This run uses the ASAP7 PDK with modified .lib files. The gates' delay, capacitance and power values were changed, so the results differ from those of the original ASAP7. The other PDK files (.lef, .gds, wire RC) are unchanged.

$ cat src/rtl/fifo_read_ctrl.sv
// Read-side burst master for the sync FIFO: pops burst_len words and
// streams them downstream through a 2-entry skid buffer that hides the
// FIFO's one-cycle read latency.
module fifo_read_ctrl #(
  parameter int unsigned FIFO_WIDTH = 16,
  parameter int unsigned LEN_W      = 8
) (
  input  logic                  clk,
  input  logic                  rst_n,
  input  logic                  start,
  input  logic [LEN_W-1:0]      burst_len,
  input  logic                  fifo_empty,
  input  logic                  fifo_underflow,
  input  logic [FIFO_WIDTH-1:0] fifo_data_out,
  output logic                  fifo_rd_en,
  output logic                  m_valid,
  input  logic                  m_ready,
  output logic [FIFO_WIDTH-1:0] m_data,
  output logic                  busy,
  output logic                  done,
  output logic [7:0]            err_cnt
);

  localparam int unsigned CW = LEN_W + 1;

  typedef enum logic [1:0] {
    S_IDLE  = 2'd0,
    S_READ  = 2'd1,
    S_DRAIN = 2'd2,
    S_DONE  = 2'd3
  } state_t;

  state_t                state, next_state;
  logic [LEN_W-1:0]      len_q;
  logic [LEN_W-1:0]      issued;
  logic [LEN_W-1:0]      delivered;
  logic                  inflight;
  logic [1:0]            occ;
  logic [FIFO_WIDTH-1:0] tail_q;
  logic                  pop;
  logic                  push;
  logic                  start_acc;
  logic [2:0]            credit_used;

  assign pop       = m_valid && m_ready;
  assign push      = inflight;
  assign start_acc = (state == S_IDLE) && start;
  // Buffer slots spoken for next cycle: held words plus the word in flight,
  // minus the word leaving now. Keeps 1 word/clk while never overflowing.
  assign credit_used = 3'(occ) + 3'(inflight) - 3'(pop);

  // Next-state and read-enable decode
  always_comb begin
    next_state = state;
    fifo_rd_en = 1'b0;
    case (state)
      S_IDLE: begin
        if (start) next_state = (burst_len == '0) ? S_DONE : S_READ;
      end
      S_READ: begin
        if (issued == len_q) next_state = S_DRAIN;
        fifo_rd_en = !fifo_empty && (issued < len_q) && (credit_used < 3'd2);
      end
      S_DRAIN: begin
        if (CW'(delivered) + CW'(pop) == CW'(len_q)) next_state = S_DONE;
      end
      S_DONE: begin
        next_state = S_IDLE;
      end
      default: begin
        next_state = S_IDLE;
      end
    endcase
    if (!rst_n) fifo_rd_en = 1'b0;
  end

  // State register
  always_ff @(posedge clk) begin
    if (!rst_n) state <= S_IDLE;
    else        state <= next_state;
  end

  // Registered status flags derived from the upcoming state
  always_ff @(posedge clk) begin
    if (!rst_n) begin
      busy <= 1'b0;
      done <= 1'b0;
    end else begin
      busy <= (next_state != S_IDLE);
      done <= (next_state == S_DONE);
    end
  end

  // Burst bookkeeping: length, issued reads, delivered words, read in flight
  always_ff @(posedge clk) begin
    if (!rst_n) begin
      len_q     <= '0;
      issued    <= '0;
      delivered <= '0;
      inflight  <= 1'b0;
    end else begin
      inflight <= fifo_rd_en;
      if (start_acc) begin
        len_q     <= burst_len;
        issued    <= '0;
        delivered <= '0;
      end else begin
        if (fifo_rd_en) issued    <= issued + LEN_W'(1);
        if (pop)        delivered <= delivered + LEN_W'(1);
      end
    end
  end

  // 2-entry output buffer; m_data is the head, tail_q the second entry
  always_ff @(posedge clk) begin
    if (!rst_n) begin
      occ     <= 2'd0;
      m_valid <= 1'b0;
      m_data  <= '0;
      tail_q  <= '0;
    end else begin
      case ({push, pop})
        2'b10: begin
          if (occ == 2'd0) m_data <= fifo_data_out;
          else             tail_q <= fifo_data_out;
          occ     <= occ + 2'd1;
          m_valid <= 1'b1;
        end
        2'b01: begin
          m_data  <= tail_q;
          occ     <= occ - 2'd1;
          m_valid <= (occ == 2'd2);
        end
        2'b11: begin
          if (occ == 2'd1) begin
            m_data <= fifo_data_out;
          end else begin
            m_data <= tail_q;
            tail_q <= fifo_data_out;
          end
        end
        default: begin
        end
      endcase
    end
  end

  // Saturating count of FIFO underflow pulses
  always_ff @(posedge clk) begin
    if (!rst_n) begin
      err_cnt <= 8'd0;
    end else if (fifo_underflow && (err_cnt != 8'hFF)) begin
      err_cnt <= err_cnt + 8'd1;
    end
  end

endmodule
$ cat config.mk
export PLATFORM = asap7
export DESIGN_NAME = fifo_read_ctrl
export DESIGN_NICKNAME = d
export VERILOG_FILES = /design/src/rtl/fifo_read_ctrl.sv
export SDC_FILE = /design/constraint.sdc
export NUM_CORES = 1
export LEC_CHECK = 0
export BUFFER_PORTS_ARGS = -buffer_cell BUFx2_ASAP7_75t_R
export CORE_ASPECT_RATIO = 0.9
export CORE_MARGIN = 2
export CORE_UTILIZATION = 50
export CORNER = TC
export DETAILED_ROUTE_END_ITERATION = 8
export GPL_TIMING_DRIVEN = 0
export PLACE_DENSITY = 0.72
export RECOVER_POWER = 100
export SLEW_MARGIN = 20
export SYNTH_ARGS = -nofsm -noshare
export SYNTH_HDL_FRONTEND = slang
export SYNTH_SLANG_ARGS = --single-unit
export TC_NLDM_LIB_FILES = /design/modified/asap7sc7p5t_AO_RVT_TT_nldm_211120.lib /design/modified/asap7sc7p5t_INVBUF_RVT_TT_nldm_220122.lib /design/modified/asap7sc7p5t_OA_RVT_TT_nldm_211120.lib /design/modified/asap7sc7p5t_SIMPLE_RVT_TT_nldm_211120.lib /design/modified/asap7sc7p5t_SEQ_RVT_TT_nldm_220123.lib
$ cat constraint.sdc
# times in ps, capacitances in fF
create_clock -name clk -period 354 [get_ports clk]
set_clock_uncertainty 20 [all_clocks]
set_input_delay 53.1 -clock clk [delete_from_list [all_inputs] [get_ports clk]]
set_output_delay 53.1 -clock clk [all_outputs]
set_load 1 [all_outputs]
$ cat asap7_excerpts/config.mk
# Excerpt of asap7/config.mk
# A value set with ?= is a default, which the design's own settings replace.
export DONT_USE_CELLS          = *x1p*_ASAP7* *xp*_ASAP7*
export DONT_USE_CELLS          += SDF* ICG*
export MIN_ROUTING_LAYER       ?= M2
export MIN_CLK_ROUTING_LAYER   ?= M4
export MAX_ROUTING_LAYER       ?= M7
$ cat asap7_excerpts/tech.lef
# Excerpt of asap7/lef/asap7_tech_1x_201209.lef
LAYER M1
  TYPE ROUTING ;
  DIRECTION VERTICAL ;
  PITCH 0.036 ;
  WIDTH 0.018 ;
END M1
LAYER M2
  TYPE ROUTING ;
  DIRECTION HORIZONTAL ;
  WIDTH 0.018 ;
  PITCH 0.045 0.036 ;
END M2
LAYER M3
  TYPE ROUTING ;
  DIRECTION VERTICAL ;
  PITCH 0.036 ;
  WIDTH 0.018 ;
END M3
LAYER M4
  TYPE ROUTING ;
  DIRECTION HORIZONTAL ;
  PITCH 0.048 ;
  WIDTH 0.024 ;
END M4
LAYER M5
  TYPE ROUTING ;
  DIRECTION VERTICAL ;
  PITCH 0.048 ;
  WIDTH 0.024 ;
END M5
LAYER M6
  TYPE ROUTING ;
  DIRECTION HORIZONTAL ;
  PITCH 0.064 ;
  WIDTH 0.032 ;
END M6
LAYER M7
  TYPE ROUTING ;
  DIRECTION VERTICAL ;
  PITCH 0.064 ;
  WIDTH 0.032 ;
  TYPE ROUTING ;
  DIRECTION VERTICAL ;
END M7
# Excerpt of asap7/lef/asap7sc7p5t_28_R_1x_220121a.lef
SITE asap7sc7p5t
  CLASS CORE ;
  SIZE 0.054 BY 0.270 ;
END asap7sc7p5t
$ cat asap7_excerpts/setRC.tcl
# Excerpt of asap7/setRC.tcl
# kohm/um and fF/um, for estimates until the routed wires are extracted.
set_layer_rc -layer M2 -resistance 4.62311E-02 -capacitance 1.84542E-01
set_layer_rc -layer M3 -resistance 3.63251E-02 -capacitance 1.53955E-01
set_layer_rc -layer M4 -resistance 2.03083E-02 -capacitance 1.89434E-01
set_layer_rc -layer M5 -resistance 1.93005E-02 -capacitance 1.71593E-01
set_layer_rc -layer M6 -resistance 1.18619E-02 -capacitance 1.76146E-01
set_layer_rc -layer M7 -resistance 1.25311E-02 -capacitance 1.47030E-01
set_wire_rc -signal -resistance 3.23151E-02 -capacitance 1.73323E-01
set_wire_rc -clock -resistance 5.13971E-02 -capacitance 1.44549E-01
$ cat asap7_excerpts/modified/cells.lib
/* modified .lib (not the original values) */
/* Excerpt of the modified library that the flow read. Cells: for some kinds of gate, the type with
   the most total area after synthesis of run 1. It also covers part of the worst setup path after
   synthesis of run 1. Delay tables are given for some arcs of that path, cut to the rows and
   columns near its slews and loads. The other tables are samples, cut to their first index points.
   Units and nominal conditions, the same in each file, are given once. Everything else is left out.
   */
/* /design/modified/asap7sc7p5t_AO_RVT_TT_nldm_211120.lib (modified) */
library (asap7sc7p5t_AO_RVT_TT_nldm_211120) {
  delay_model : table_lookup;
  capacitive_load_unit (1,ff);
  leakage_power_unit : "1pW";
  time_unit : "1ps";
  voltage_unit : "1V";
  nom_voltage : 0.7;
  lu_table_template (delay_template_7x7_x1) {
    variable_1 : input_net_transition;
    variable_2 : total_output_net_capacitance;
  }
  cell (AO21x1_ASAP7_75t_R) {
    area : 0.08748;
    leakage_power () {
      value : 174.72;
    }
    pin (Y) {
      direction : output;
      function : "(A1 * A2) + (B)";
      timing () {
        related_pin : "A1";
        timing_sense : positive_unate;
        timing_type : combinational;
        cell_rise (delay_template_7x7_x1) {
          index_1 ("5, 10, 20");
          index_2 ("0.72, 1.44");
          values ( \
            "10.2654, 12.2802", \
            "10.9475, 12.9613", \
            "12.2004, 14.2164" \
          );
        }
      }
    }
    pin (A1) {
      direction : input;
      capacitance : 0.528224;
      rise_capacitance : 0.528224;
      fall_capacitance : 0.520105;
    }
    pin (A2) {
      direction : input;
      capacitance : 0.541519;
      rise_capacitance : 0.541519;
      fall_capacitance : 0.541129;
    }
    pin (B) {
      direction : input;
      capacitance : 0.5422;
      rise_capacitance : 0.536284;
      fall_capacitance : 0.5422;
    }
  }
}
/* /design/modified/asap7sc7p5t_INVBUF_RVT_TT_nldm_220122.lib (modified) */
library (asap7sc7p5t_INVBUF_RVT_TT_nldm_211120) {
  lu_table_template (delay_template_7x7_x1) {
    variable_1 : input_net_transition;
    variable_2 : total_output_net_capacitance;
  }
  power_lut_template (power_template_7x7_x1) {
    variable_1 : input_transition_time;
    variable_2 : total_output_net_capacitance;
  }
  cell (BUFx2_ASAP7_75t_R) {
    area : 0.0729;
    leakage_power () {
      value : 206.003;
    }
    pin (Y) {
      direction : output;
      function : "A";
      internal_power () {
        related_pin : "A";
        rise_power (power_template_7x7_x1) {
          index_1 ("5, 10");
          index_2 ("1.44, 2.88");
          values ( \
            "0.135559, 0.142041", \
            "0.132715, 0.13866" \
          );
        }
      }
    }
    pin (A) {
      direction : input;
      capacitance : 0.502222;
      rise_capacitance : 0.502222;
      fall_capacitance : 0.502176;
    }
  }
  cell (BUFx6f_ASAP7_75t_R) {
    area : 0.1458;
    pin (Y) {
      direction : output;
      function : "A";
      timing () {
        related_pin : "A";
        timing_sense : positive_unate;
        timing_type : combinational;
        cell_fall (delay_template_7x7_x1) {
          index_1 ("5, 10, 20, 40");
          index_2 ("2.88, 5.76, 11.52");
          values ( \
            "15.6972, 17.9233, 21.6455", \
            "17.5089, 19.7368, 23.4666", \
            "21.0478, 23.2441, 26.9742", \
            "27.001, 29.3063, 33.166" \
          );
        }
      }
    }
    pin (A) {
      direction : input;
      capacitance : 1.1307;
      rise_capacitance : 1.12959;
      fall_capacitance : 1.1307;
    }
  }
  cell (INVx1_ASAP7_75t_R) {
    area : 0.04374;
    leakage_power () {
      value : 39.3923;
    }
    pin (Y) {
      direction : output;
      function : "!A";
      timing () {
        related_pin : "A";
        timing_sense : negative_unate;
        timing_type : combinational;
        cell_rise (delay_template_7x7_x1) {
          index_1 ("5, 10, 20");
          index_2 ("0.72, 1.44");
          values ( \
            "5.11129, 7.28253", \
            "6.43753, 8.59577", \
            "8.57897, 11.2988" \
          );
        }
      }
    }
    pin (A) {
      direction : input;
      capacitance : 0.533138;
      rise_capacitance : 0.533138;
      fall_capacitance : 0.532896;
    }
  }
}
/* /design/modified/asap7sc7p5t_OA_RVT_TT_nldm_211120.lib (modified) */
library (asap7sc7p5t_OA_RVT_TT_nldm_211120) {
  lu_table_template (delay_template_7x7_x1) {
    variable_1 : input_net_transition;
    variable_2 : total_output_net_capacitance;
  }
  power_lut_template (power_template_7x7_x1) {
    variable_1 : input_transition_time;
    variable_2 : total_output_net_capacitance;
  }
  cell (OA211x2_ASAP7_75t_R) {
    area : 0.11664;
    leakage_power () {
      value : 131.51;
    }
    pin (Y) {
      direction : output;
      function : "(A1 * B * C) + (A2 * B * C)";
      timing () {
        related_pin : "A2";
        timing_sense : positive_unate;
        timing_type : combinational;
        cell_fall (delay_template_7x7_x1) {
          index_1 ("5, 10, 20");
          index_2 ("1.44, 2.88");
          values ( \
            "27.1397, 30.5543", \
            "28.2828, 31.6872", \
            "30.7824, 34.183" \
          );
        }
      }
      internal_power () {
        related_pin : "C";
        when : "(!A1 * A2 * B)";
        rise_power (power_template_7x7_x1) {
          index_1 ("5, 10");
          index_2 ("1.44, 2.88");
          values ( \
            "0.249958, 0.258168", \
            "0.24734, 0.255735" \
          );
        }
      }
    }
    pin (A1) {
      direction : input;
      capacitance : 0.341664;
      rise_capacitance : 0.338186;
      fall_capacitance : 0.341664;
    }
    pin (A2) {
      direction : input;
      capacitance : 0.361836;
      rise_capacitance : 0.361656;
      fall_capacitance : 0.361836;
    }
    pin (B) {
      direction : input;
      capacitance : 0.275668;
      rise_capacitance : 0.275668;
      fall_capacitance : 0.271284;
    }
    pin (C) {
      direction : input;
      capacitance : 0.283118;
      rise_capacitance : 0.283118;
      fall_capacitance : 0.277099;
    }
  }
  cell (OA21x2_ASAP7_75t_R) {
    area : 0.10206;
    pin (Y) {
      direction : output;
      function : "(A1 * B) + (A2 * B)";
      timing () {
        related_pin : "A2";
        timing_sense : positive_unate;
        timing_type : combinational;
        cell_fall (delay_template_7x7_x1) {
          index_1 ("5, 10");
          index_2 ("1.44, 2.88");
          values ( \
            "20.4247, 23.3945", \
            "21.597, 24.5765" \
          );
        }
      }
    }
    pin (A1) {
      direction : input;
      capacitance : 0.388279;
      rise_capacitance : 0.383001;
      fall_capacitance : 0.388279;
    }
    pin (A2) {
      direction : input;
      capacitance : 0.409424;
      rise_capacitance : 0.408747;
      fall_capacitance : 0.409424;
    }
    pin (B) {
      direction : input;
      capacitance : 0.400858;
      rise_capacitance : 0.400858;
      fall_capacitance : 0.395578;
    }
  }
}
/* /design/modified/asap7sc7p5t_SIMPLE_RVT_TT_nldm_211120.lib (modified) */
library (asap7sc7p5t_SIMPLE_RVT_TT_nldm_211120) {
  lu_table_template (delay_template_7x7_x1) {
    variable_1 : input_net_transition;
    variable_2 : total_output_net_capacitance;
  }
  cell (AND2x2_ASAP7_75t_R) {
    area : 0.08748;
    leakage_power () {
      value : 158.773;
    }
    pin (Y) {
      direction : output;
      function : "(A * B)";
    }
    pin (A) {
      direction : input;
      capacitance : 0.323828;
      rise_capacitance : 0.323828;
      fall_capacitance : 0.314969;
    }
    pin (B) {
      direction : input;
      capacitance : 0.352636;
      rise_capacitance : 0.352437;
      fall_capacitance : 0.352636;
    }
  }
  cell (AND5x1_ASAP7_75t_R) {
    area : 0.11664;
    pin (Y) {
      direction : output;
      function : "(A * B * C * D * E)";
      timing () {
        related_pin : "B";
        timing_sense : positive_unate;
        timing_type : combinational;
        cell_fall (delay_template_7x7_x1) {
          index_1 ("10, 20");
          index_2 ("5.76, 11.52");
          values ( \
            "25.4579, 38.0255", \
            "27.9615, 40.5345" \
          );
        }
      }
    }
    pin (A) {
      direction : input;
      capacitance : 0.345354;
      rise_capacitance : 0.344074;
      fall_capacitance : 0.345354;
    }
    pin (B) {
      direction : input;
      capacitance : 0.313334;
      rise_capacitance : 0.313334;
      fall_capacitance : 0.306177;
    }
    pin (C) {
      direction : input;
      capacitance : 0.312712;
      rise_capacitance : 0.312712;
      fall_capacitance : 0.304774;
    }
    pin (D) {
      direction : input;
      capacitance : 0.313676;
      rise_capacitance : 0.313676;
      fall_capacitance : 0.305029;
    }
    pin (E) {
      direction : input;
      capacitance : 0.338366;
      rise_capacitance : 0.338366;
      fall_capacitance : 0.329047;
    }
  }
  cell (NAND2x1_ASAP7_75t_R) {
    area : 0.08748;
    leakage_power () {
      value : 115.869;
    }
    pin (Y) {
      direction : output;
      function : "(!A) + (!B)";
      timing () {
        related_pin : "A";
        timing_sense : negative_unate;
        timing_type : combinational;
        cell_rise (delay_template_7x7_x1) {
          index_1 ("5, 10");
          index_2 ("0.72, 1.44");
          values ( \
            "6.12249, 7.87137", \
            "7.13457, 8.94086" \
          );
        }
      }
    }
    pin (A) {
      direction : input;
      capacitance : 0.831754;
      rise_capacitance : 0.831754;
      fall_capacitance : 0.801336;
    }
    pin (B) {
      direction : input;
      capacitance : 0.831878;
      rise_capacitance : 0.830628;
      fall_capacitance : 0.831878;
    }
  }
  cell (NOR2x1_ASAP7_75t_R) {
    area : 0.08748;
    leakage_power () {
      value : 66.4709;
    }
    pin (Y) {
      direction : output;
      function : "(!A * !B)";
      timing () {
        related_pin : "A";
        timing_sense : negative_unate;
        timing_type : combinational;
        cell_rise (delay_template_7x7_x1) {
          index_1 ("5, 10");
          index_2 ("0.72, 1.44, 2.88");
          values ( \
            "6.45732, 8.40936, 12.2549", \
            "7.50346, 9.4709, 13.3364" \
          );
        }
      }
    }
    pin (A) {
      direction : input;
      capacitance : 0.911238;
      rise_capacitance : 0.877006;
      fall_capacitance : 0.911238;
    }
    pin (B) {
      direction : input;
      capacitance : 0.925634;
      rise_capacitance : 0.925634;
      fall_capacitance : 0.923386;
    }
  }
  cell (OR3x1_ASAP7_75t_R) {
    area : 0.08748;
    leakage_power () {
      value : 93.8472;
    }
    pin (Y) {
      direction : output;
      function : "(A) + (B) + (C)";
      timing () {
        related_pin : "C";
        timing_sense : positive_unate;
        timing_type : combinational;
        cell_fall (delay_template_7x7_x1) {
          index_1 ("5, 10, 20, 40");
          index_2 ("1.44, 2.88, 5.76");
          values ( \
            "31.5357, 37.4773, 47.77", \
            "32.6708, 38.621, 48.8835", \
            "34.7543, 40.6799, 50.9759", \
            "38.4776, 44.4442, 54.7112" \
          );
        }
      }
    }
    pin (A) {
      direction : input;
      capacitance : 0.479122;
      rise_capacitance : 0.479122;
      fall_capacitance : 0.477424;
    }
    pin (B) {
      direction : input;
      capacitance : 0.44798;
      rise_capacitance : 0.438812;
      fall_capacitance : 0.44798;
    }
    pin (C) {
      direction : input;
      capacitance : 0.448212;
      rise_capacitance : 0.438188;
      fall_capacitance : 0.448212;
    }
  }
  cell (OR4x1_ASAP7_75t_R) {
    area : 0.10206;
    pin (Y) {
      direction : output;
      function : "(A) + (B) + (C) + (D)";
      timing () {
        related_pin : "A";
        timing_sense : positive_unate;
        timing_type : combinational;
        cell_fall (delay_template_7x7_x1) {
          index_1 ("10, 20, 40");
          index_2 ("0.72, 1.44, 2.88");
          values ( \
            "32.5444, 36.6141, 43.2247", \
            "34.8746, 38.9533, 45.5377", \
            "40.6072, 44.657, 51.1899" \
          );
        }
      }
    }
    pin (A) {
      direction : input;
      capacitance : 0.482902;
      rise_capacitance : 0.482902;
      fall_capacitance : 0.479923;
    }
    pin (B) {
      direction : input;
      capacitance : 0.447003;
      rise_capacitance : 0.43827;
      fall_capacitance : 0.447003;
    }
    pin (C) {
      direction : input;
      capacitance : 0.443699;
      rise_capacitance : 0.434993;
      fall_capacitance : 0.443699;
    }
    pin (D) {
      direction : input;
      capacitance : 0.459458;
      rise_capacitance : 0.449382;
      fall_capacitance : 0.459458;
    }
  }
  cell (XNOR2x2_ASAP7_75t_R) {
    area : 0.16038;
    leakage_power () {
      value : 224.71;
    }
    pin (Y) {
      direction : output;
      function : "(A * B) + (!A * !B)";
      timing () {
        related_pin : "A";
        timing_sense : positive_unate;
        timing_type : combinational;
        when : "B";
        cell_rise (delay_template_7x7_x1) {
          index_1 ("5, 10, 20");
          index_2 ("1.44, 2.88");
          values ( \
            "21.0035, 24.5481", \
            "22.1109, 25.655", \
            "24.2671, 27.7996" \
          );
        }
      }
    }
    pin (A) {
      direction : input;
      capacitance : 0.710038;
      rise_capacitance : 0.706927;
      fall_capacitance : 0.710038;
    }
    pin (B) {
      direction : input;
      capacitance : 0.686454;
      rise_capacitance : 0.686454;
      fall_capacitance : 0.610112;
    }
  }
}
/* /design/modified/asap7sc7p5t_SEQ_RVT_TT_nldm_220123.lib (modified) */
library (asap7sc7p5t_SEQ_RVT_TT_nldm_220123) {
  lu_table_template (delay_template_7x7) {
    variable_1 : input_net_transition;
    variable_2 : total_output_net_capacitance;
  }
  power_lut_template (passive_power_template_7x1) {
    variable_1 : input_transition_time;
  }
  cell (DFFHQNx1_ASAP7_75t_R) {
    area : 0.2916;
    leakage_power () {
      value : 303.253;
    }
    pin (QN) {
      direction : output;
      function : "IQN";
      timing () {
        related_pin : "CLK";
        timing_sense : non_unate;
        timing_type : rising_edge;
        cell_fall (delay_template_7x7) {
          index_1 ("5, 10, 20");
          index_2 ("2.88, 5.76");
          values ( \
            "45.3876, 54.9558", \
            "46.726, 56.2945", \
            "49.2448, 58.8158" \
          );
        }
      }
    }
    pin (CLK) {
      direction : input;
      capacitance : 0.360799;
      rise_capacitance : 0.360595;
      fall_capacitance : 0.360799;
      internal_power () {
        when : "(!D * !QN)";
        fall_power (passive_power_template_7x1) {
          index_1 ("5, 10, 20");
          values ( \
            "0.820587, 0.815679, 0.807244" \
          );
        }
      }
    }
    pin (D) {
      direction : input;
      capacitance : 0.424705;
      rise_capacitance : 0.424705;
      fall_capacitance : 0.422337;
    }
    ff (IQN,IQNN) {
      clocked_on : "CLK";
      next_state : "!D";
    }
  }
}
Results with the modified .lib:
Word level (Yosys, flattened, before mapping)
Cells that the tools add are included.
- eq/ne operators: 15
- $add $sub $neg: 8
- reduce and logical (&&, ||, !) cells: 16
- magnitude comparators: 2
- bitwise gates (word level): 1
- mux-type cells: 15
- operator list (cell ; count):
    $mux 16 ; 4
    $pmux 16 s3 ; 1
    $pmux 16 s2 ; 1
    $add 8x1->8 const B ; 3
    $eq 2x2->1 const B ; 6
    $add 8x1->9 ; 1
    $eq 9x8->1 ; 1
    $eq 8x8->1 ; 1
    $logic_not 8->1 ; 1
    $lt 8x8->1 ; 1
    $mux 2 ; 4
    $ne 8x8->1 const B ; 1
    $pmux 2 s4 ; 1
    $eq 2x1->1 const B ; 3
    $ne 2x2->1 const B ; 3
    $reduce_bool 2->1 ; 3
    $logic_and 1x1->1 ; 5
    $logic_not 2->1 ; 2
    $pmux 2 s2 ; 1
    $add 2x1->3 ; 1
    $lt 3x2->1 const B ; 1
    $reduce_and 3->1 ; 1
    $reduce_bool 3->1 ; 1
    $sub 3x1->3 ; 1
    8 further kinds ; 9
- output and inout bits: 28
- input bits: 30
- register bits after elaboration: 72

Longest topological paths before layout
Gate-level depths: netlist of run 1.
- word-level depth: 6
- depth in mapped cells: 8
- depth with buffers taken out: 7

Least setup slack after synthesis of run 1
Ideal clock, no wire load.
- kind: register to register
- start point: register delivered[1]
- end point: register done
- slack: 83.8 ps
- data required time: 330.3 ps
- arrival time: 246.5 ps
- library setup time: 3.7 ps
- stages on the path, launching flop included: 9
- path buffers: 2
- cell sequence: DFFHQNx1 > OR4x1 > OR3x1 > BUFx6f > OR3x1 > OA211x2 > AND5x1 > OA21x2 > BUFx6f
- longest elaborated chain between the ends: 5
- ends and longest elaborated chain (item ; RTL line ; RTL):
    from (decl) ; 36 ; logic [LEN_W-1:0] delivered;
    from (signal assigned) ; 109 ; if (pop) delivered <= delivered + LEN_W'(1);
    $add 8x1->9 ; 65 ; if (CW'(delivered) + CW'(pop) == CW'(len_q)) next_state = S_DONE;
    $eq 9x8->1 ; 65 ;
    $mux 2 ; 65 ;
    $pmux 2 s4 ; 56 ; case (state)
    $eq 2x2->1 ; 90 ; done <= (next_state == S_DONE);
    to (signal assigned) ; 90 ;
    to (decl) ; 20 ; output logic done,
Every way passes these cells.
A chain may end at the register's enable or synchronous reset.

Worst setup path in the final report of run 1
- start point: register len_q[7]
- end point: output port fifo_rd_en
- longest elaborated chain between the ends: 5
- ends and longest elaborated chain (item ; RTL line ; RTL):
    from (decl) ; 34 ; logic [LEN_W-1:0] len_q;
    from (signal assigned) ; 104 ; len_q <= burst_len;
    $lt 8x8->1 ; 62 ; fifo_rd_en = !fifo_empty && (issued < len_q) && (credit_used < 3'd2);
    $logic_and 1x1->1 (2 in a row) ; 62 ;
    $mux 1 ; 56 ;
    $mux 1 ; 74 ; if (!rst_n) fifo_rd_en = 1'b0;
    to (decl) ; 15 ; output logic fifo_rd_en,
Every way passes these cells.

The excerpt's cells in the synthesized netlist of run 1
- cells by type (library cell ; count ; area (sq um)):
    DFFHQNx1 ; 72 ; 20.995
    OA211x2 ; 50 ; 5.832
    BUFx2 ; 69 ; 5.030
    NAND2x1 ; 43 ; 3.762
    INVx1 ; 54 ; 2.362
    OA21x2 ; 21 ; 2.143
    XNOR2x2 ; 13 ; 2.085
    NOR2x1 ; 23 ; 2.012
    AND2x2 ; 21 ; 1.837
    OR3x1 ; 14 ; 1.225
    AO21x1 ; 13 ; 1.137
    OR4x1 ; 7 ; 0.714
    BUFx6f ; 3 ; 0.437
    AND5x1 ; 3 ; 0.350
    types not in the excerpt (19) ; 71 ; 9.346
    all cells ; 477 ; 59.268

Slew, load and delay along the worst setup path after synthesis of run 1
Ideal clock, no wire load.
- kind: register to register
- launch clock arrival: 0.0 ps
- arc by arc (library cell ; arc ; transitions ; input slew (ps) ; output load (fF) ; cell delay (ps) ; output arrival (ps)):
    DFFHQNx1 ; CLK to QN ; rise to fall ; 0.0 ; 3.20 ; 45.1 ; 45.1
    OR4x1 ; A to Y ; fall to fall ; 28.5 ; 0.45 ; 35.8 ; 80.9
    OR3x1 ; C to Y ; fall to fall ; 12.2 ; 2.62 ; 38.0 ; 118.9
    BUFx6f ; A to Y ; fall to fall ; 24.5 ; 6.03 ; 24.8 ; 143.7
    OR3x1 ; B to Y ; fall to fall ; 11.8 ; 0.36 ; 27.2 ; 170.9
    OA211x2 ; A2 to Y ; fall to fall ; 9.7 ; 0.31 ; 25.5 ; 196.4
    AND5x1 ; B to Y ; fall to fall ; 10.1 ; 0.82 ; 14.7 ; 211.1
    OA21x2 ; A2 to Y ; fall to fall ; 6.7 ; 1.13 ; 20.2 ; 231.3
    BUFx6f ; A to Y ; fall to fall ; 8.9 ; 0.42 ; 15.2 ; 246.5
- arrival time: 246.5 ps
- data required time: 330.3 ps
- slack: 83.9 ps

Results with the modified .lib:
==> summary.txt, run 1 <==
Worst setup path
  • Family with the most delay on the worst path: simple AND/OR/NAND/NOR gates
  • Cell chain of the critical path: XOR2x2 > OR4x1 > AO221x1 > NAND2x1 > INVx1 > BUFx2
  • Cell with the largest stage delay on the worst path: DFFHQNx1_ASAP7_75t_R
  • CP Launch Type: register
  • Logic depth of the worst path, buffers included: 6
  • Cell count of the worst reg-to-reg path: 8
  • CP Data Arrival Time: 264 ps
  • Reg-to-reg slack, setup: 57 ps
  • Crit path buffers/inverters: 2
  • Start point of the critical path: len_q[7]$_SDFFE_PN0P_
  • Startpoint-to-endpoint class of the critical path: register to output port
  • Crit path max fanout: 5
  • Terminus of the critical flop-to-flop path: done$_SDFF_PN0_
  • CP Data Required Time: 281 ps
  • End point of the critical path: fifo_rd_en
  • CP max stage delay: 48 ps
  • Critical Path Sink Type: output port
  • Worst reg2reg path startpoint: delivered[1]$_SDFFE_PP0P_

Floorplan
  • Core Region: 114 um2
  • Initial cell density of the core: 0.521
  • Chip Width: 15.5 um
  • Die height: 14.3 um
  • Placement Rows: 37
  • Top-Level Pins: 58
  • Die Footprint: 222 um2

Synth
  • Mapped cell area: 59.3 um2
  • Post-synthesis cell type count: 33
  • Post-synthesis area per instance: 0.124 um2
  • Ys Warns: 1
  • Most common flop cell mapped by yosys: DFFHQNx1_ASAP7_75t_R
  • Sequential-to-total area share from yosys stat: 0.354
  • Mapped Nets: 507
  • Number of synthesized register bits: 72
  • Gate count after technology mapping: 477
  • Proportion of register bits with asynchronous set or reset after synthesis: 0

Timing
  • Total negative slack for setup checks: 0 ps
  • Setup repair after global routing missed its margin: false
  • Slew @ Worst Pin: 52.9 ps
  • Worst relative slew slack: 0.835
  • Count of endpoints failing hold in the final timing report: 0
  • Final min period: 337 ps
  • Setup violations, final: 0
  • Maximum frequency from static timing analysis: 2.97 GHz
  • Final period utilization: 0.953
  • Pins Over Slew Limit: 0

Pwr
  • Peak supply drop: 2090 uV
  • Power per Cell Area: 8710 nW/um2
  • Share of total power in sequential cells: 0.638
  • Power share of the combinational group: 0.148
  • Relative contribution of the clock network to total power: 0.214
  • Leakage power: 79.4 nW
  • Switch Pwr: 0.112 mW
  • Fraction of power spent switching nets: 0.192
  • Internal power consumption: 0.472 mW

Clock network
  • Worst-Skew Late Latency: 61 ps
  • Clock transition time at the flip-flop clock pins of the worst setup and hold paths: 19 ps
  • CTS tree: built
  • Total clock buffers created by CTS: 9
  • H-tree depth reported by CTS: 3
  • Clock tree root buffer cell: BUFx4_ASAP7_75t_R
  • Count of instances resized after the clock tree is built: 0
  • Buffer levels on the longest clock path: 2
  • Total clock sinks: 72

Routing
  • Overall routed net length: 1.18 mm
  • M3 routed WL: 536 um
  • Drt drc: 0
  • Routed M2 length: 500 um
  • DR pass1 iterations: 4
  • Average wire per standard cell: 1.89 um
  • Average via count per standard cell: 6.73
  • Total number of vias: 4,195
  • Antenna Nets Post-Route: 0
  • DRT iter0 DRCs: 88
  • DR WL M4: 98 um

Final layout
  • Antenna cell count: 0
  • Most frequent cells in the layout: 131 x BUFx2_ASAP7_75t_R, 72 x DFFHQNx1_ASAP7_75t_R, 54 x INVx1_ASAP7_75t_R
  • Commonest non-fill, non-tap cell in the layout: BUFx2_ASAP7_75t_R
  • Layout-stage area growth over the synthesis result: 13.1%
  • Share of cells above drive strength 1: 0.506
  • Final #Nets: 577
  • Final core utilization: 0.589

Place
  • GP Congestion: 0.584
  • Placed wire-length estimate: 899 um
  • Number of buffer cells added on primary ports: 57

Global route
  • Global-route wire length before repair: 1.88 mm
  • Global route total overflow: 0
  • GRT Util Overall: 0.0653
  • Vias in the first global route: 3,776
  • Largest net degree at the start of global routing: 11

Status
  • Run status: finished, final reports clean

Min path
  • Hold path depth: 3
  • Hold crit path type: input pin to register

Job
  • Number of max-cap violations: 0
through the flow:
step	power [mW]	hold WS, ps	cells	setup slack (ps)	instance area (um2)
2_1_floorplan	0.454	20.4	477	83.9	59.3
3_3_place_gp	0.471	22.3	608	46.5	65.6
3_5_place_dp	0.472	21.8	608	46.0	65.6
4_1_cts	0.588	7.30	622	10.8	67.1
5_1_grt	0.600	4.10	623	4.24	67.0
6_report	0.584	8.21	623	16.7	67.0
power by group through the flow:
stage	Combinational, mW	Clock, mW	Sequential [mW]
after floorplan	0.0694	0	0.384
after global placement	0.0860	0	0.385
after detailed placement	0.0866	0	0.386
after CTS	0.0872	0.128	0.372
after global routing	0.0910	0.136	0.372
final	0.0866	0.125	0.372
area by class of cell:
type,instances,area [um2]
Clock buffer,13,1.49
Buffer,72,5.25
Timing Repair Buffer,59,4.32
Inverter,54,2.36
Fill cell,625,46.8
Sequential cell,72,21.0
Tap cell,74,2.16
Multi-Input combinational cell,279,30.4
cells in the mapped netlist (all sizes together), types with 5 or more instances:
cell type / number / area, um2
AO21: 13 / 1.14
NAND2: 43 / 3.76
OR4: 7 / 0.714
XNOR2: 13 / 2.08
NOR2: 23 / 2.01
DFFHQN: 72 / 21.0
OA211: 50 / 5.83
AND3: 11 / 0.962
OA21: 21 / 2.14
XOR2: 9 / 1.44
OR5: 6 / 0.700
INV: 54 / 2.36
AND2: 21 / 1.84
OR3: 14 / 1.22
BUF: 72 / 5.47
OR2: 11 / 0.962
AOI21: 5 / 0.583
what timing repair did:
action,CTS,global route
hold endpoints to repair,1,0
hold buffers,1,0
endpoints found under the setup margin,0,1
setup buffers,0,1
worst min-delay path by stage:
stage,from,to
final,rst_n,err_cnt[1]$_SDFFE_PN0P_
after global routing,fifo_underflow,err_cnt[1]$_SDFFE_PN0P_
after CTS,fifo_underflow,err_cnt[1]$_SDFFE_PN0P_
after detailed placement,err_cnt[1]$_SDFFE_PN0P_,err_cnt[1]$_SDFFE_PN0P_
after global placement,err_cnt[1]$_SDFFE_PN0P_,err_cnt[1]$_SDFFE_PN0P_
after floorplan,err_cnt[1]$_SDFFE_PN0P_,err_cnt[1]$_SDFFE_PN0P_
registers in the layout (all words and copies together) (netlist names):
signal / count
m_data: 16
tail_q: 16
delivered: 8
err_cnt: 8
issued: 8
len_q: 8
occ: 2
state: 2
busy: 1
done: 1
inflight: 1
m_valid: 1
tightest hold or removal path: cells and delay by family:
family          cells  cell delay [ps]
compound gates      1                7
buf+inv             2               40
kinds of logic after synthesis:
group	synth area share
and+or+nand+nor	0.222
buffers and inverters	0.132
DFF	0.354
AOI/OAI and AO/OA	0.232
xor gates and xnor gates	0.0595
layer usage:
layer	GRT usage	part of all wire
M2	0.151	0.42
M3	0.119	0.45
M4	0.0292	0.083
M5	0.0216	0.036
M6	0	0
M7	0	0
Power figures use the tool's default switching activity.
==> run 2: changes to the inputs <==
- ABC_AREA: unset -> 1
- GPL_ROUTABILITY_DRIVEN: unset -> 0
Results with the modified .lib:
==> summary.txt, run 2 <==
Global route
  • Global-route wire length before repair: 2.01 mm (+6.7%)
  • Largest net degree at the start of global routing: 13 (+2)
  • Vias in the first global route: 4,222 (+12%)
  • GRT Util Overall: 0.0637 (-0.00161)
  • Global route total overflow: 0 (unchanged)

Synth
  • Most common flop cell mapped by yosys: DFFHQNx1_ASAP7_75t_R
  • Commonest cells in the synthesized netlist: 108 x NAND2x1_ASAP7_75t_R, 75 x INVx1_ASAP7_75t_R, 72 x DFFHQNx1_ASAP7_75t_R
  • Area leader, netlist: DFFHQNx1_ASAP7_75t_R
  • Most frequently used cell type in the post-synthesis netlist: NAND2x1_ASAP7_75t_R
  • Area share of the leading cell type in the synthesized netlist: 0.320 (-0.0340)
  • Proportion of register bits with asynchronous set or reset after synthesis: 0 (unchanged)
  • Gate count after technology mapping: 549 (+15%)
  • Ys Warns: 1 (unchanged)
  • Sequential-to-total area share from yosys stat: 0.320 (-0.0340)
  • Mapped cell area: 65.6 um2 (+11%)
  • Post-synthesis area per instance: 0.119 um2 (-3.9%)
  • Number of synthesized register bits: 72 (unchanged)
  • Mapped Nets: 579 (+14%)
  • Ranking of synthesized cells by area: DFFHQNx1_ASAP7_75t_R 32%, NAND2x1_ASAP7_75t_R 14%, AOI21x1_ASAP7_75t_R 9.6%
  • Post-synthesis cell type count: 31 (-6.1%)

Routing
  • Drt drc: 0 (unchanged)
  • Total number of vias: 4,516 (+7.7%)
  • Average via count per standard cell: 6.29 (-6.6%)
  • Average wire per standard cell: 1.71 um (-9.6%)
  • DRT iter0 DRCs: 60 (-32%)
  • Antenna Nets Post-Route: 0 (unchanged)
  • Overall routed net length: 1.23 mm (+4.2%)
  • DR pass1 iterations: 3 (-1)

Final layout
  • Largest registers ranked by flip-flop count: m_data x16, tail_q x16
  • Antenna cell count: 0 (unchanged)
  • Post-route cell area: 75.0 um2 (+12%)
  • Share of cells above drive strength 1: 0.295 (-0.211)
  • Most frequent cells in the layout: 108 x NAND2x1_ASAP7_75t_R, 103 x BUFx2_ASAP7_75t_R, 77 x INVx1_ASAP7_75t_R
  • Final non-filler cell total: 718 (+15%)
  • Final #Nets: 665 (+15%)
  • Number of filler instances in the final layout: 654 (+4.6%)
  • Commonest non-fill, non-tap cell in the layout: NAND2x1_ASAP7_75t_R
  • Layout-stage area growth over the synthesis result: 14.4%

Timing
  • Maximum frequency from static timing analysis: 3.06 GHz (+3.2%)
  • Final min period: 327 ps (-10.4 ps)
  • Slew @ Worst Pin: 66.3 ps (+13.3 ps)
  • Hold WS: 6.86 ps (-1.35 ps)
  • Final period utilization: 0.923 (-0.0295)
  • Pins Over Slew Limit: 0 (unchanged)
  • Count of endpoints failing hold in the final timing report: 0 (unchanged)
  • Setup violations, final: 0 (unchanged)
  • Total negative slack for setup checks: 0 ps (unchanged)
  • Worst relative slew slack: 0.793 (-0.0417)
  • Setup repair after global routing missed its margin: false

Clock network
  • Worst-Skew Late Latency: 61 ps (about the same)
  • Clock transition time at the flip-flop clock pins of the worst setup and hold paths: 21 ps (+2 ps)
  • H-tree depth reported by CTS: 3 (unchanged)
  • Total clock buffers created by CTS: 9 (unchanged)
  • Total clock sinks: 72 (unchanged)
  • CTS tree: built
  • Clock tree root buffer cell: BUFx4_ASAP7_75t_R
  • Count of instances resized after the clock tree is built: 0 (unchanged)
  • Buffer levels on the longest clock path: 2 (unchanged)

Place
  • Placed cells: 684 (+13%)
  • Number of buffer cells added on primary ports: 57 (unchanged)
  • Area after detailed placement: 72.0 um2 (+9.8%)
  • Placed wire-length estimate: 1.01 mm (+12%)

Worst setup path
  • Critical Path Sink Type: output port
  • CP Launch Type: register
  • Cell with the largest stage delay on the worst path: DFFHQNx1_ASAP7_75t_R
  • Cell count of the worst reg-to-reg path: 8 (unchanged)
  • Logic depth of the worst path, buffers included: 9 (+3)
  • Startpoint-to-endpoint class of the critical path: register to output port
  • Cell chain of the critical path: INVx1 > NAND2x2 > NOR2x1 > NAND2x1 > OAI21x1 > NOR2x2 > NAND2x2 > INVx1 > BUFx2
  • Crit path buffers/inverters: 3 (+1)
  • Family with the most delay on the worst path: simple AND/OR/NAND/NOR gates
  • Crit path max fanout: 9 (+4)
  • CP Data Arrival Time: 254 ps (-10 ps)
  • CP max stage delay: 51 ps (+2 ps)
  • CP Data Required Time: 281 ps (about the same)

Floorplan
  • Die Footprint: 239 um2 (+7.7%)
  • Chip Width: 16.1 um (+3.8%)
  • Die height: 14.9 um (+3.7%)
  • Core Region: 126 um2 (+11%)
  • Placement Rows: 39 (+5.4%)
  • Top-Level Pins: 58 (unchanged)
  • Initial cell density of the core: 0.519 (-0.00140)

Min path
  • Hold crit path type: input pin to register
  • Hold path depth: 4 (+1)

Job
  • Number of max-cap violations: 0 (unchanged)

Status
  • Run status: finished, final reports clean

Pwr
  • Peak supply drop: 2890 uV (+38%)
  • Leakage power: 81.2 nW (+2.3%)
  • Total power of the final layout: 0.639 mW (+9.4%)
  • Power per Cell Area: 8530 nW/um2 (-2.2%)
-- run 2: stage by stage --
stage               worst slack (ps)   util
floorplan                        126      -
global placement                85.5  0.570
detailed placement              84.3  0.570
CTS                             28.3  0.594
global route                    13.6  0.594
finish                          27.2  0.594
-- run 2: path summary, 6_finish.rpt --
path	from	to	slack, ps
setup / recovery	m_valid$_SDFFE_PN0P_	fifo_rd_en	27
hold / removal	fifo_data_out[12]	tail_q[12]$_SDFFE_PN0P_	7
setup reg to reg	occ[1]$_SDFFE_PN0P_	tail_q[13]$_SDFFE_PN0P_	132
hold reg to reg	tail_q[12]$_SDFFE_PN0P_	tail_q[12]$_SDFFE_PN0P_	16
-- run 2: layout make-up --
| cell class | instances | area (um2) | share of cell area |
|---|---|---|---|
| repair buffers | 75 | 5.47 | 0.0729 |
| well taps | 78 | 2.27 | 0.0303 |
| clock buffers | 13 | 1.56 | 0.0208 |
| inverters | 81 | 3.62 | 0.0482 |
| clock inverters | 3 | 0.248 | 0.00331 |
| flip-flops and latches | 72 | 21.0 | 0.280 |
| plain buffers | 34 | 2.92 | 0.0389 |
| multi-input cells | 362 | 37.9 | 0.505 |
-- run 2: where the power goes --
| group | switching, mW | internal [mW] |
|---|---|---|
| clock network | 0.0752 | 0.0666 |
| registers | 0.00820 | 0.367 |
| logic | 0.0632 | 0.0588 |
-- run 2: tightest hold or removal path: stages --
cell and delay [ps]:
BUFx2_ASAP7_75t_R 15, BUFx2_ASAP7_75t_R 18, OAI21x1_ASAP7_75t_R 10, AOI21x1_ASAP7_75t_R 5
-- run 2: kinds of logic after synthesis --
| family | count (synthesis) | synth area share |
|---|---|---|
| XOR/XNOR | 10 | 0.0245 |
| adder cells (fa/ha/maj) | 2 | 0.00400 |
| buffers and inverters | 115 | 0.102 |
| flip-flops | 72 | 0.320 |
| AND/OR/NAND/NOR | 204 | 0.305 |
| AO/OA/AOI/OAI | 146 | 0.245 |
-- run 2: repair_timing --
item,in CTS,in global routing
setup buffers,0,0
hold buffers,17,1
endpoints found under the hold margin,17,1
-- run 2: per-layer routing --
| layer | track usage | up-vias | routed length [um] |
|---|---|---|---|
| M1 | - | 1902 | - |
| M2 | 0.139 | 2402 | 506 |
| M3 | 0.130 | 167 | 604 |
| M4 | 0.0234 | 45 | 80 |
| M5 | 0.0162 | 0 | 37 |
| M6 | 0 | 0 | 0 |
| M7 | 0 | - | 0 |
==> run 3: changes to the inputs <==
- clock period: 354 -> 410 ps (I/O delays scaled with it)
Results with the modified .lib:
==> summary.txt, run 3 (synthesized netlist as in run 2, its figures left out) <==
Place
  • Placement-stage worst setup slack: 124 ps (+39.2 ps)
  • Number of buffer cells added on primary ports: 57 (unchanged)
  • Placed wire-length estimate: 1.01 mm (unchanged)
  • Placed cells: 684 (unchanged)
  • Area after detailed placement: 72.0 um2 (unchanged)

Timing
  • Final min period: 357 ps
  • Slew @ Worst Pin: 67.2 ps (+0.981 ps)
  • Setup repair after global routing missed its margin: false
  • Pins Over Slew Limit: 0 (unchanged)
  • Total negative slack for setup checks: 0 ps (unchanged)
  • Maximum frequency from static timing analysis: 2.80 GHz
  • Worst relative slew slack: 0.790 (-0.00307)
  • Worst Slack Setup Final: 52.9 ps (+25.7 ps)
  • Setup violations, final: 0 (unchanged)
  • Count of endpoints failing hold in the final timing report: 0 (unchanged)
  • Hold WS: 5.45 ps (-1.42 ps)
  • Final period utilization: 0.871

Routing
  • M3 routed WL: 605 um (+0.17%)
  • DR pass1 iterations: 2 (-1)
  • Overall routed net length: 1.23 mm (+0.16%)
  • Antenna Nets Post-Route: 0 (unchanged)
  • DRT iter0 DRCs: 78 (+30%)
  • Routed M2 length: 509 um (+0.59%)
  • Drt drc: 0 (unchanged)
  • Average via count per standard cell: 6.29 (about the same)
  • Average wire per standard cell: 1.72 um (+0.44%)
  • Top routing layer in use: M5
  • DR WL M4: 79 um (-1.3%)
  • Total number of vias: 4,507 (-0.20%)

Final layout
  • Share of cells above drive strength 1: 0.290 (-0.00534)
  • Largest registers ranked by flip-flop count: m_data x16, tail_q x16
  • Post-route cell area: 74.7 um2 (-0.37%)
  • Most frequent cells in the layout: 110 x NAND2x1_ASAP7_75t_R, 102 x BUFx2_ASAP7_75t_R, 77 x INVx1_ASAP7_75t_R
  • Final non-filler cell total: 716 (-0.28%)
  • Final core utilization: 0.592 (-0.00220)
  • Antenna cell count: 0 (unchanged)
  • Commonest non-fill, non-tap cell in the layout: NAND2x1_ASAP7_75t_R
  • Layout-stage area growth over the synthesis result: 13.9%
  • Final #Nets: 663 (-0.30%)

Pwr
  • Leakage power: 80.7 nW (-0.65%)
  • Power per Cell Area: 7380 nW/um2 (-13%)
  • Total power of the final layout: 0.551 mW (-14%)
  • Peak supply drop: 2490 uV (-14%)

Clock network
  • Clock tree root buffer cell: BUFx4_ASAP7_75t_R
  • CTS tree: built
  • Total clock sinks: 72 (unchanged)
  • H-tree depth reported by CTS: 3 (unchanged)
  • Post-CTS setup buffers: 0 (unchanged)
  • Buffer levels on the longest clock path: 2 (unchanged)
  • Clock transition time at the flip-flop clock pins of the worst setup and hold paths: 21 ps (about the same)
  • Total clock buffers created by CTS: 9 (unchanged)
  • Worst-Skew Late Latency: 62 ps (about the same)

Global route
  • Global-route wire length before repair: 2.01 mm (about the same)
  • GRT Util Overall: 0.0636 (about the same)
  • Largest net degree at the start of global routing: 13 (unchanged)
  • Global route total overflow: 0 (unchanged)
  • Vias in the first global route: 4,219 (-0.071%)

Worst setup path
  • Terminus of the critical flop-to-flop path: issued[1]$_SDFFE_PP0P_
  • Start point of the critical path: m_valid$_SDFFE_PN0P_
  • CP Data Arrival Time: 276 ps (+22 ps)
  • Reg-to-reg slack, setup: 179 ps (+47 ps)
  • Critical Path Sink Type: output port
  • Startpoint-to-endpoint class of the critical path: register to output port
  • CP Launch Type: register
  • Worst reg2reg path startpoint: m_valid$_SDFFE_PN0P_
  • Crit path max fanout: 9 (unchanged)
  • CP Data Required Time: 329 ps (+48 ps)
  • Cell count of the worst reg-to-reg path: 8 (unchanged)

Floorplan
  • Initial cell density of the core: 0.519 (unchanged)
  • Chip Width: 16.1 um (unchanged)
  • Core Region: 126 um2 (unchanged)
  • Top-Level Pins: 58 (unchanged)
  • Placement Rows: 39 (unchanged)
  • Die Footprint: 239 um2 (unchanged)
  • Die height: 14.9 um (unchanged)

Min path
  • Hold path depth: 3 (-1)
  • Endpoint with the worst hold slack: len_q[4]$_SDFFE_PN0P_
  • Hold Crit Start: burst_len[4]
  • Hold crit path type: input pin to register

Status
  • Run status: finished, final reports clean

Job
  • Number of max-cap violations: 0 (unchanged)
## run 3: routing by layer
layer  GRT usage  vias to the layer above
M1             -                     1898
M2         0.139                     2392
M3         0.129                      171
M4        0.0234                       46
M5        0.0162                        0
M6             0                        0
M7             0                        -
## run 3: area by class of cell
type                            instances  area [um2]
Fill cell                             655        51.5
Multi-Input combinational cell        362        37.8
Sequential cell                        72        21.0
Timing Repair Buffer                   73        5.32
Inverter                               81        3.62
Buffer                                 34        2.90
Tap cell                               78        2.27
Clock buffer                           13        1.56
Clock inverter                          3       0.248
## run 3: worst max path at each step
stage | to
after global routing | fifo_rd_en
final | fifo_rd_en
after floorplan | fifo_rd_en
after CTS | fifo_rd_en
after global placement | fifo_rd_en
after detailed placement | fifo_rd_en
## run 3: repair_timing
item / 4_1_cts / 5_1_grt
hold buffers: 16 / 0
setup endpoints to repair: 0 / 0
resized for setup: 0 / 0
endpoints found under the hold margin: 16 / 0
## run 3: critical path, cell delays in order, from the launching register on
cell and delay (ps):
DFFHQNx1_ASAP7_75t_R 51, INVx1_ASAP7_75t_R 15, NAND2x1_ASAP7_75t_R 26, NOR2x1_ASAP7_75t_R 21
OAI21x1_ASAP7_75t_R 17, NOR2x2_ASAP7_75t_R 19, NAND2x1_ASAP7_75t_R 30, INVx1_ASAP7_75t_R 10
BUFx2_ASAP7_75t_R 20
## run 3: power by group
group	total (mW)	switching [mW]	internal [mW]
sequential	0.324	0.00709	0.317
clock	0.122	0.0646	0.0575
combinational	0.105	0.0543	0.0505
total	0.551	0.126	0.425
